`src/rtl/gate_exhaustive_checker_settle_timer.sv`:
```
// settle_timer: load/count/expire counter that times the settle interval
// between driving a vector and sampling the gate output.
//   clk, rst : clock and synchronous active-high reset
//   load     : clear the count to 0
//   en       : increment the count
//   expired  : count has reached SETTLE_CYC-1
module settle_timer #(
  parameter int unsigned SETTLE_CYC = 4
) (
  input  logic clk,
  input  logic rst,
  input  logic load,
  input  logic en,
  output logic expired
);

  localparam int unsigned CW = $clog2(SETTLE_CYC + 1);

  logic [CW-1:0] count;

  always_ff @(posedge clk) begin
    if (rst) begin
      count <= '0;
    end else if (load) begin
      count <= '0;
    end else if (en) begin
      count <= count + CW'(1);
    end
  end

  assign expired = (count == CW'(SETTLE_CYC - 1));

endmodule

```
`config.mk`:
```
export PLATFORM = asap7
export DESIGN_NAME = settle_timer
export DESIGN_NICKNAME = d
export VERILOG_FILES = /design/src/rtl/gate_exhaustive_checker_settle_timer.sv
export SDC_FILE = /design/constraint.sdc
export NUM_CORES = 1
export LEC_CHECK = 0
export BUFFER_PORTS_ARGS = -buffer_cell BUFx2_ASAP7_75t_R
export CORE_AREA = 1 1 5.1 5.3
export CORNER = WC
export CTS_BUF_LIST = BUFx16f_ASAP7_75t_R
export DETAILED_ROUTE_END_ITERATION = 10
export DIE_AREA = 0 0 6.1 6.3
export GPL_TIMING_DRIVEN = 0
export SLEW_MARGIN = 0
export SYNTH_ARGS = -nofsm -noshare
export SYNTH_HDL_FRONTEND = slang
export SYNTH_SLANG_ARGS = --single-unit
```
`constraint.sdc`:
```
# times in ps, capacitances in fF
create_clock -name clk -period 370 [get_ports clk]
set_input_delay 55.5 -clock clk [delete_from_list [all_inputs] [get_ports clk]]
set_output_delay 55.5 -clock clk [all_outputs]
set_load 5 [all_outputs]
```
== Word level (Yosys, flattened, before mapping) ==
Index checks and enable logic that the tools add are counted.
Storage, ports and cells
  bits in registers: 3
  input bits: 4
  output and inout port bits: 1
  word-level logic and storage cells: 4
Operators by class
  $add $sub $neg: 1
  eq/ne operators: 1
  reduce and logical (&&, ||, !) cells: 1
Operators with widths (number)
  $add A3 B1 Y3 const B: 1
  $eq A3 B2 Y1 const B: 1
  $reduce_or A2 Y1: 1

== Logic depth before layout (Yosys ltp) ==
Gate-level depths: netlist of run 1.
  word-level depth: 1
  depth in mapped cells: 3
  gate-level depth less buffers: 3

== Worst setup path before layout of run 1 ==
Ideal clock, no wire load.
  kind: register to output
  start point: register count[0]
  end point: output expired
  arrival time: 174.4 ps
  required time: 314.5 ps
  path slack: 140.1 ps
  cell stages (with the launch flop): 3
  buffers on the path: 0
  cell sequence: DFFHQNx1 > NOR2x1 > AND2x2
Between the ends
  cells in the longest elaborated chain, start to end: 1
RTL lines
  start, declared: line 19  | logic [CW-1:0] count;
  start signal, assigned: line 27  | count <= count + CW'(1);
  $eq A3 B2 Y1: line 31  | assign expired = (count == CW'(SETTLE_CYC - 1));
  end, declared: line 14  | output logic expired
Every way passes these cells.

== Worst setup path in the final report of run 1 ==
Same ends and word-level chain as after synthesis.

==> results.sh, run 1 <==
export IMPL_status="completed"
export IMPL_grt_pass1_wl_um=56
export IMPL_max_vdd_ir_drop_v=0.00275
export IMPL_root_buffer="BUFx16f"
export IMPL_hold_class="in2reg"
export IMPL_p_per_area_nw_per_um2=14300
export IMPL_cp_max_fo=4
export IMPL_synth_seq_area_share_pct=41.1
export IMPL_first_global_vias=158
export IMPL_drt_iter0_drc=0
export IMPL_cp_start_kind="register"
export IMPL_fin_crit_sh_pct=84.1
export IMPL_leakage_nw=51.9
export IMPL_setup_violations=0
export IMPL_regMostFlops="count"
export IMPL_overflow=0
export IMPL_cp_end_kind="output port"
export IMPL_synth_compound_area_share_pct=22.6
export IMPL_syn_inst=16
export IMPL_yosysTopAreaCellShare_pct=41.1
export IMPL_totalWireLength_um=32
export IMPL_netlist_top_cells_area="DFFHQNx1 41%, AOI211x1 8.2%, OR2x2 8.2%"
export IMPL_rsz0062_at_grt="no"
export IMPL_cts_sinks=3
export IMPL_die_h_um=6.30
export IMPL_dpl_hpwl_um=24.9
export IMPL_hold_buffers=0
export IMPL_drive_above_1_share_pct=58.3
export IMPL_die_area_sq_um=38.4
export IMPL_clock_path_buffers=2
export IMPL_grt_start_max_net_pins=5
export IMPL_comb_power_share_pct=2.9
export IMPL_clock_fmax_ghz=3.21
export IMPL_postCtsResizedCells=0
export IMPL_cts_tree="built"
export IMPL_critPathRequiredTime_ps=315
export IMPL_ant_nets=0
export IMPL_worst_path_buf_inv=1
export IMPL_cp_arrival_ps=256
export IMPL_relSlewSlack_pct=79.4
export IMPL_io_buffer_count=4
export IMPL_firstDrtPassIters=1
export IMPL_finClkSkew_ps=0.732
export IMPL_yosys_warnings=1
export IMPL_mostFrequentLayoutCells="4 x BUFx2, 3 x BUFx16f, 3 x DFFHQNx1"
export IMPL_p_int_mw=0.0529
export IMPL_syn2layout_area_growth_pct=102
export IMPL_io_pins=5
export IMPL_clock_latency_ps=46
export IMPL_tightest_slew_ps=66.1
export IMPL_synth_area_sq_um=2.13
export IMPL_synth_area_per_cell_sq_um=0.133
export IMPL_switching_power_mw=0.00851
export IMPL_layout_commonest_cell="BUFx2"
export IMPL_routed_via_density=2.67
export IMPL_maxCapViolCount=0
export IMPL_synth_cell_type_count=12
export IMPL_wl_per_cell_um=0.593
export IMPL_synth_adder_area_share_pct=0
export IMPL_mappedNetlistNets=20
export IMPL_numCtsBuffers=3
export IMPL_vias=144
export IMPL_critPathMaxStageDelay_ps=94
export IMPL_reg_largest_list="count (3)"
export IMPL_maxSlewViolCount=0
export IMPL_finalSetupTns_ps=0
export IMPL_synth_comb_area_leader="compound AO/OA/AOI/OAI gates"
export IMPL_pwr_share_clk_pct=83.9
export IMPL_seqPwrFrac_pct=13.2
export IMPL_final_util_pct=26.2
export IMPL_path_delay_family="flip-flops"
export IMPL_yosys_area_share_simple_pct=21.2
export IMPL_h_tree_depth=1
export IMPL_post_route_drc_count=0
export IMPL_hold_viol=0
export IMPL_largest_reg_flops=3
export IMPL_critPathKind="reg2out"
export IMPL_yosys_area_top_type="DFFHQNx1"
export IMPL_gp_congestion=0.457
export IMPL_grtUsageTotal_pct=1.38
export IMPL_rows=15
export IMPL_synthXorXnorAreaFrac_pct=7.53
export IMPL_clkSlewWorstSetupHoldPaths_ps=10
export IMPL_start_util_pct=13.0
export IMPL_switching_share_pct=13.8
export IMPL_path_cells="NOR2x1, AND2x2, BUFx2"
export IMPL_diodes=0
export IMPL_ys_ff_latch=3
export IMPL_nNetsFinal=29
export IMPL_min_period_ps=311
export IMPL_crit_path_top_delay_cell="DFFHQNx1"
export IMPL_coreArea_sq_um=16.4
export IMPL_postCtsSetupBuffers=0
export IMPL_die_w_um=6.10
cells by family after synthesis:
family | Yosys count
buf+inv | 3
flops | 3
xor+xnor | 1
simple gates | 5
compound gates | 4
cell type report:
| class | count | area [sq um] |
|---|---|---|
| Multi-Input combinational cell | 10 | 1.09 |
| Clock inverter | 1 | 0.0437 |
| Clock buffer | 3 | 0.962 |
| Timing Repair Buffer | 4 | 0.292 |
| Sequential cell | 3 | 0.875 |
| Inverter | 3 | 0.160 |
| Fill cell | 82 | 12.1 |
| Tap cell | 30 | 0.875 |
power by group through the flow:
| stage | Clock (mW) | Combinational [mW] | Sequential [mW] |
|---|---|---|---|
| final | 0.0516 | 0.00177 | 0.00814 |
| after global routing | 0.0526 | 0.00185 | 0.00816 |
| after CTS | 0.0517 | 0.00179 | 0.00815 |
| after detailed placement | 0 | 0.00177 | 0.00828 |
| after global placement | 0 | 0.00177 | 0.00827 |
| after floorplan | 0 | 0.00116 | 0.00825 |
per-stage QoR:
stage               instance area, sq um  power (mW)  instances  worst slack, ps  hold slack, ps
floorplan                           2.13     0.00940         16              140            57.8
global placement                    3.30      0.0100         50              108            94.1
detailed placement                  3.30      0.0101         50              108            94.8
CTS                                 4.30      0.0617         54             57.4            47.2
global route                        4.30      0.0626         54             51.7            49.1
finish                              4.30      0.0615         54             58.7            45.2
cell usage after synthesis, drive strengths merged:
| cell | n |
|---|---|
| XOR2 | 1 |
| AOI21 | 1 |
| AOI211 | 1 |
| OA21 | 1 |
| NOR2 | 1 |
| AND2 | 1 |
| INV | 3 |
| AO21 | 1 |
| DFFHQN | 3 |
| OR4 | 1 |
| OR2 | 2 |
final timing paths:
| check | to | slack, ps | cells after the start | start |
|---|---|---|---|---|
| worst max register to register | count[2] | 161 | 3 | count[0] |
| worst max-delay path | expired | 59 | 3 | count[0] |
| worst min-delay path | count[1] | 45 | 2 | en |
| worst min register to register | count[2] | 104 | 2 | count[2] |
metal layers:
layer  up-vias  track usage [%]  routed length (um)
M7           -                0                   0
M6           0                0                   0
M5           0            0.326                   0
M4           0             2.87                   8
M3          11             1.87                  11
M2          66             2.15                  13
M1          67                -                   -
worst reg2reg max path: stages, from the launching register on:
cell	delay, ps
DFFHQNx1	94
NOR2x1	37
AO21x1	40
AOI21x1	17
No activity file was read; power rests on OpenSTA's default activity.
==> inputs of run 2 (changes only) <==
clock period = 290 ps   (was 370 ps; I/O delays follow)
==> run 2 against run 1 <==
  * Die area stayed put
  * Clock power is 28% higher
  * Cell count is 5.6% higher
  * Design area is 5.1% higher
  * Critical endpoint unchanged
  * Sequential power is 27% higher
  * Setup slack worse by 46 ps
  * Hold slack worse by 11 ps
==> results.sh, run 2 (synthesis gave the netlist of run 1 again) <==
export IMPL_switching_share_pct=13.9
export IMPL_clkSlewWorstSetupHoldPaths_ps=10
export IMPL_cp_max_fo=3
export IMPL_rows=15
export IMPL_io_buffer_count=4
export IMPL_hold_path_startpoint="en"
export IMPL_firstDrtPassIters=1
export IMPL_reg_largest_list="count (3)"
export IMPL_path_cells="NOR2x1, AND2x2, BUFx2"
export IMPL_hold_buffers=0
export IMPL_numCtsBuffers=3
export IMPL_dpl_hpwl_um=24.9
export IMPL_relSlewSlack_pct=84.4
export IMPL_clock_fmax_ghz=3.61
export IMPL_final_util_pct=27.6
export IMPL_nNetsFinal=32
export IMPL_clock_path_buffers=2
export IMPL_clock_latency_ps=46
export IMPL_critPathRequiredTime_ps=247
export IMPL_max_vdd_ir_drop_v=0.00351
export IMPL_leakage_nw=56.8
export IMPL_cp_start_kind="register"
export IMPL_post_route_drc_count=0
export IMPL_n_fill_cell=86
export IMPL_root_buffer="BUFx16f"
export IMPL_finClkSkew_ps=0.732
export IMPL_pwr_share_clk_pct=83.6
export IMPL_reg2reg_from="count[0]"
export IMPL_reg2regPathDepth=4
export IMPL_hold_viol=0
export IMPL_holdWs_ps=34.1
export IMPL_die_w_um=6.10
export IMPL_syn2layout_area_growth_pct=112
export IMPL_cp_arrival_ps=234
export IMPL_finalSetupTns_ps=0
export IMPL_diodes=0
export IMPL_maxCapViolCount=0
export IMPL_hold_depth=2
export IMPL_hold_path_endpoint="count[1]"
export IMPL_wl_per_cell_um=0.596
export IMPL_vias=152
export IMPL_h_tree_depth=1
export IMPL_cts_sinks=3
export IMPL_fin_crit_sh_pct=95.5
export IMPL_mostFrequentLayoutCells="7 x BUFx2, 3 x BUFx16f, 3 x DFFHQNx1"
export IMPL_totalWireLength_um=34
export IMPL_critPathMaxStageDelay_ps=85
export IMPL_crit_path_top_delay_cell="DFFHQNx1"
export IMPL_grt_start_max_net_pins=5
export IMPL_overflow=0
export IMPL_rsz0062_at_grt="no"
export IMPL_ant_nets=0
export IMPL_largest_reg_flops=3
export IMPL_drt_iter0_drc=0
export IMPL_layout_commonest_cell="BUFx2"
export IMPL_setup_violations=0
export IMPL_regMostFlops="count"
export IMPL_status="completed"
export IMPL_rrSetupSlack_ps=60
export IMPL_reg2reg_to="count[0]"
export IMPL_cts_tree="built"
export IMPL_drive_above_1_share_pct=63.0
export IMPL_grt_pass1_wl_um=60
export IMPL_tightest_slew_ps=50.0
export IMPL_die_h_um=6.30
export IMPL_io_pins=5
export IMPL_hold_class="in2reg"
export IMPL_min_period_ps=277
export IMPL_comb_power_share_pct=3.3
export IMPL_grtUsageTotal_pct=1.46
export IMPL_gp_congestion=0.457
export IMPL_die_area_sq_um=38.4
export IMPL_routed_via_density=2.67
export IMPL_postCtsResizedCells=0
export IMPL_maxSlewViolCount=0
export IMPL_seqPwrFrac_pct=13.1
export IMPL_dpl_cell_area_sq_um=3.30
export IMPL_first_global_vias=165
export IMPL_stdcell_area_sq_um=4.52
export IMPL_critPathKind="reg2out"
export IMPL_coreArea_sq_um=16.4
export IMPL_cp_end_kind="output port"
export IMPL_start_util_pct=13.0
export IMPL_p_int_mw=0.0677
export IMPL_switching_power_mw=0.0109
export IMPL_p_per_area_nw_per_um2=17400
run 2: cell count changes in the layout (fill, tap and decap cells not counted), sizes merged:
cell / before / now
BUF: 7 / 10
run 2: how the worst max path moves through the flow:
stage                  start      end  slack, ps  cells past startpoint
global route        count[1]  expired          6                      3
CTS                 count[1]  expired        0.6                      3
floorplan           count[0]  expired         72                      2
detailed placement  count[0]  expired         40                      3
global placement    count[0]  expired         40                      3
finish              count[1]  expired         13                      3
run 2: cell type report:
class	count	area (sq um)	share of cell area, %
Multi-Input combinational cell	10	1.09	24.2
Clock buffer	3	0.962	21.3
Sequential cell	3	0.875	19.4
Tap cell	30	0.875	19.4
Timing Repair Buffer	7	0.510	11.3
Inverter	3	0.160	3.55
Clock inverter	1	0.0437	0.968
run 2: repair_timing:
action                                  CTS  global route
pin swaps                                 1             1
endpoints found under the setup margin    1             1
setup buffers                             1             2
run 2: metal layers:
metal | up-vias | GRT usage, % | wire [um]
M3 | 9 | 1.95 | 12
M4 | 0 | 2.87 | 7
M5 | 0 | 0.326 | 0
M1 | 73 | - | -
M7 | - | 0 | 0
M6 | 0 | 0 | 0
M2 | 70 | 2.46 | 14
run 2: power by group through the flow:
stage                     registers [mW]  clock network, mW  logic, mW
after global placement            0.0106                  0    0.00225
after CTS                         0.0103             0.0660    0.00256
final                             0.0103             0.0658    0.00261
after floorplan                   0.0105                  0    0.00147
after detailed placement          0.0106                  0    0.00226
after global routing              0.0103             0.0671    0.00273
run 2: critical path: cells and delay by family (launching register included):
family,cells,cell delay (ps)
simple gates,2,61
buf+inv,1,41
flops,1,85
run 2: stage by stage:
step	instances	setup WS [ps]	power [mW]
2_1_floorplan	16	72.1	0.0120
3_3_place_gp	50	40.1	0.0128
3_5_place_dp	50	39.7	0.0128
4_1_cts	55	0.636	0.0788
5_1_grt	57	6.20	0.0801
6_report	57	12.9	0.0787
==> inputs of run 3 (changes only) <==
==> constraint.sdc (replaced) <==
# times in ps, capacitances in fF
create_clock -name clk -period 290 [get_ports clk]
set_input_delay 0 -clock clk [delete_from_list [all_inputs] [get_ports clk]]
set_output_delay 0 -clock clk [all_outputs]
set_load 5 [all_outputs]
==> run 3 against run 2 <==
  * Sequential share of layout area did not move
  * Via count rose by 2.0%
  * Wire length rose by 2.9%
  * First-iteration DRC count stayed put
  * Power rose by 0.34%
  * Clock skew hardly changed
  * Sequential power about the same
  * Non-clock buffer count unchanged
  * Combinational power is 6% higher
  * Cell count did not move
  * Flip-flop and latch count unchanged
  * Global-route usage about the same
  * Critical path type unchanged
  * Largest cell class unchanged
  * Largest power group unchanged
==> results.sh, run 3 (synthesis gave the netlist of run 1 again) <==
export IMPL_status="completed"
export IMPL_rrSetupSlack_ps=81
export IMPL_reg_largest_list="count (3)"
export IMPL_overflow=0
export IMPL_finalSetupTns_ps=0
export IMPL_cp_end_kind="output port"
export IMPL_coreArea_sq_um=16.4
export IMPL_min_period_ps=256
export IMPL_firstDrtPassIters=1
export IMPL_leakage_nw=54.8
export IMPL_hold_path_startpoint="rst"
export IMPL_clock_fmax_ghz=3.91
export IMPL_die_area_sq_um=38.4
export IMPL_relSlewSlack_pct=79.4
export IMPL_cp_start_kind="register"
export IMPL_hold_viol=0
export IMPL_switching_share_pct=13.9
export IMPL_use_m3_pct=2.03
export IMPL_p_per_area_nw_per_um2=17500
export IMPL_grtUsagem2_pct=2.35
export IMPL_reg2regPathDepth=3
export IMPL_tightest_slew_ps=66.1
export IMPL_gp_congestion=0.457
export IMPL_pwr_share_clk_pct=83.3
export IMPL_critPathKind="reg2out"
export IMPL_max_vdd_ir_drop_v=0.00351
export IMPL_numCtsBuffers=3
export IMPL_h_tree_depth=1
export IMPL_syn2layout_area_growth_pct=112
export IMPL_io_buffer_count=4
export IMPL_largest_reg_flops=3
export IMPL_setup_violations=0
export IMPL_nNetsFinal=32
export IMPL_post_route_drc_count=0
export IMPL_postCtsSetupBuffers=0
export IMPL_hold_class="in2reg"
export IMPL_grt_busiest_layer="M4"
export IMPL_dpl_cell_area_sq_um=3.30
export IMPL_postCtsResizedCells=0
export IMPL_grt_pass1_wl_um=60
export IMPL_maxSlewViolCount=0
export IMPL_root_buffer="BUFx16f"
export IMPL_hold_depth=3
export IMPL_rsz0062_at_grt="no"
export IMPL_layout_commonest_cell="BUFx2"
export IMPL_holdWs_ps=0.479
export IMPL_grt_start_max_net_pins=5
export IMPL_clock_latency_ps=46
export IMPL_critPathRequiredTime_ps=290
export IMPL_stdcell_area_sq_um=4.52
export IMPL_maxCapViolCount=0
export IMPL_reg2reg_from="count[0]"
export IMPL_mostFrequentLayoutCells="7 x BUFx2, 3 x BUFx16f, 3 x DFFHQNx1"
export IMPL_cp_arrival_ps=256
export IMPL_wl_per_cell_um=0.614
export IMPL_seqPwrFrac_pct=13.2
export IMPL_fin_crit_sh_pct=88.3
export IMPL_p_int_mw=0.0679
export IMPL_grtUsageTotal_pct=1.44
export IMPL_switching_power_mw=0.0110
export IMPL_first_global_vias=171
export IMPL_cts_sinks=3
export IMPL_clock_path_buffers=2
export IMPL_regMostFlops="count"
export IMPL_drt_iter0_drc=0
export IMPL_dpl_hpwl_um=24.9
export IMPL_finClkSkew_ps=0.732
export IMPL_diodes=0
export IMPL_hold_buffers=3
export IMPL_hold_path_endpoint="count[1]"
export IMPL_cts_tree="built"
export IMPL_grt_use_m4_pct=2.75
export IMPL_die_w_um=6.10
export IMPL_die_h_um=6.30
export IMPL_rows=15
export IMPL_io_pins=5
export IMPL_clkSlewWorstSetupHoldPaths_ps=10
export IMPL_cp_max_fo=4
export IMPL_crit_path_top_delay_cell="DFFHQNx1"
export IMPL_path_cells="NOR2x1, AND2x2, BUFx2"
export IMPL_drive_above_1_share_pct=63.0
export IMPL_start_util_pct=13.0
export IMPL_vias=155
export IMPL_ant_nets=0
export IMPL_critPathMaxStageDelay_ps=94
export IMPL_comb_power_share_pct=3.5
export IMPL_routed_via_density=2.72
export IMPL_reg2reg_to="count[2]"
export IMPL_totalWireLength_um=35
## run 3: cell counts in the layout (fill, tap and decap cells not counted)
No cell type changed its count.
## run 3: worst max-delay path, delay by kind of cell, from the launching register on
kind / cells / cell delay, ps
and+or+nand+nor: 2 / 74
DFF: 1 / 94
buffers and inverters: 1 / 41
## run 3: layer usage
metal / vias to the layer above / routed length (um) / share of wire (%)
M3: 11 / 13 / 37
M1: 73 / - / -
M2: 71 / 14 / 40
M4: 0 / 7 / 20
M6: 0 / 0 / 0
M5: 0 / 0 / 0
M7: - / 0 / 0
## run 3: worst max-delay path by stage
stage | from | end | slack [ps] | cells past startpoint
2_1_floorplan | count[0] | count[0] | 80 | 3
3_3_place_gp | count[0] | count[0] | 75 | 3
3_5_place_dp | count[0] | count[0] | 75 | 3
4_1_cts | count[0] | expired | 33 | 3
5_1_grt | count[0] | expired | 27 | 3
6_report | count[0] | expired | 34 | 3
## run 3: through the flow
| stage | worst slack [ps] | total power [mW] | utilization, % | std cells |
|---|---|---|---|---|
| 2_1_floorplan | 79.7 | 0.0120 | - | 16 |
| 3_3_place_gp | 74.7 | 0.0128 | 20.1 | 50 |
| 3_5_place_dp | 74.6 | 0.0128 | 20.1 | 50 |
| 4_1_cts | 32.9 | 0.0792 | 27.6 | 57 |
| 5_1_grt | 27.2 | 0.0804 | 27.6 | 57 |
| 6_report | 34.1 | 0.0789 | 27.6 | 57 |
## run 3: final cells by class
cell class / instances / area (sq um)
tap: 30 / 0.875
multi-input combinational: 10 / 1.09
clock inverter: 1 / 0.0437
inverter: 3 / 0.160
timing repair buffer: 7 / 0.510
clock buffer: 3 / 0.962
sequential: 3 / 0.875
fill: 81 / 11.9
## run 3: power groups by stage
stage | combinational (mW) | clock [mW] | sequential [mW]
floorplan | 0.00147 | 0 | 0.0105
global placement | 0.00225 | 0 | 0.0106
detailed placement | 0.00226 | 0 | 0.0106
CTS | 0.00279 | 0.0660 | 0.0104
global route | 0.00290 | 0.0671 | 0.0104
finish | 0.00277 | 0.0658 | 0.0104
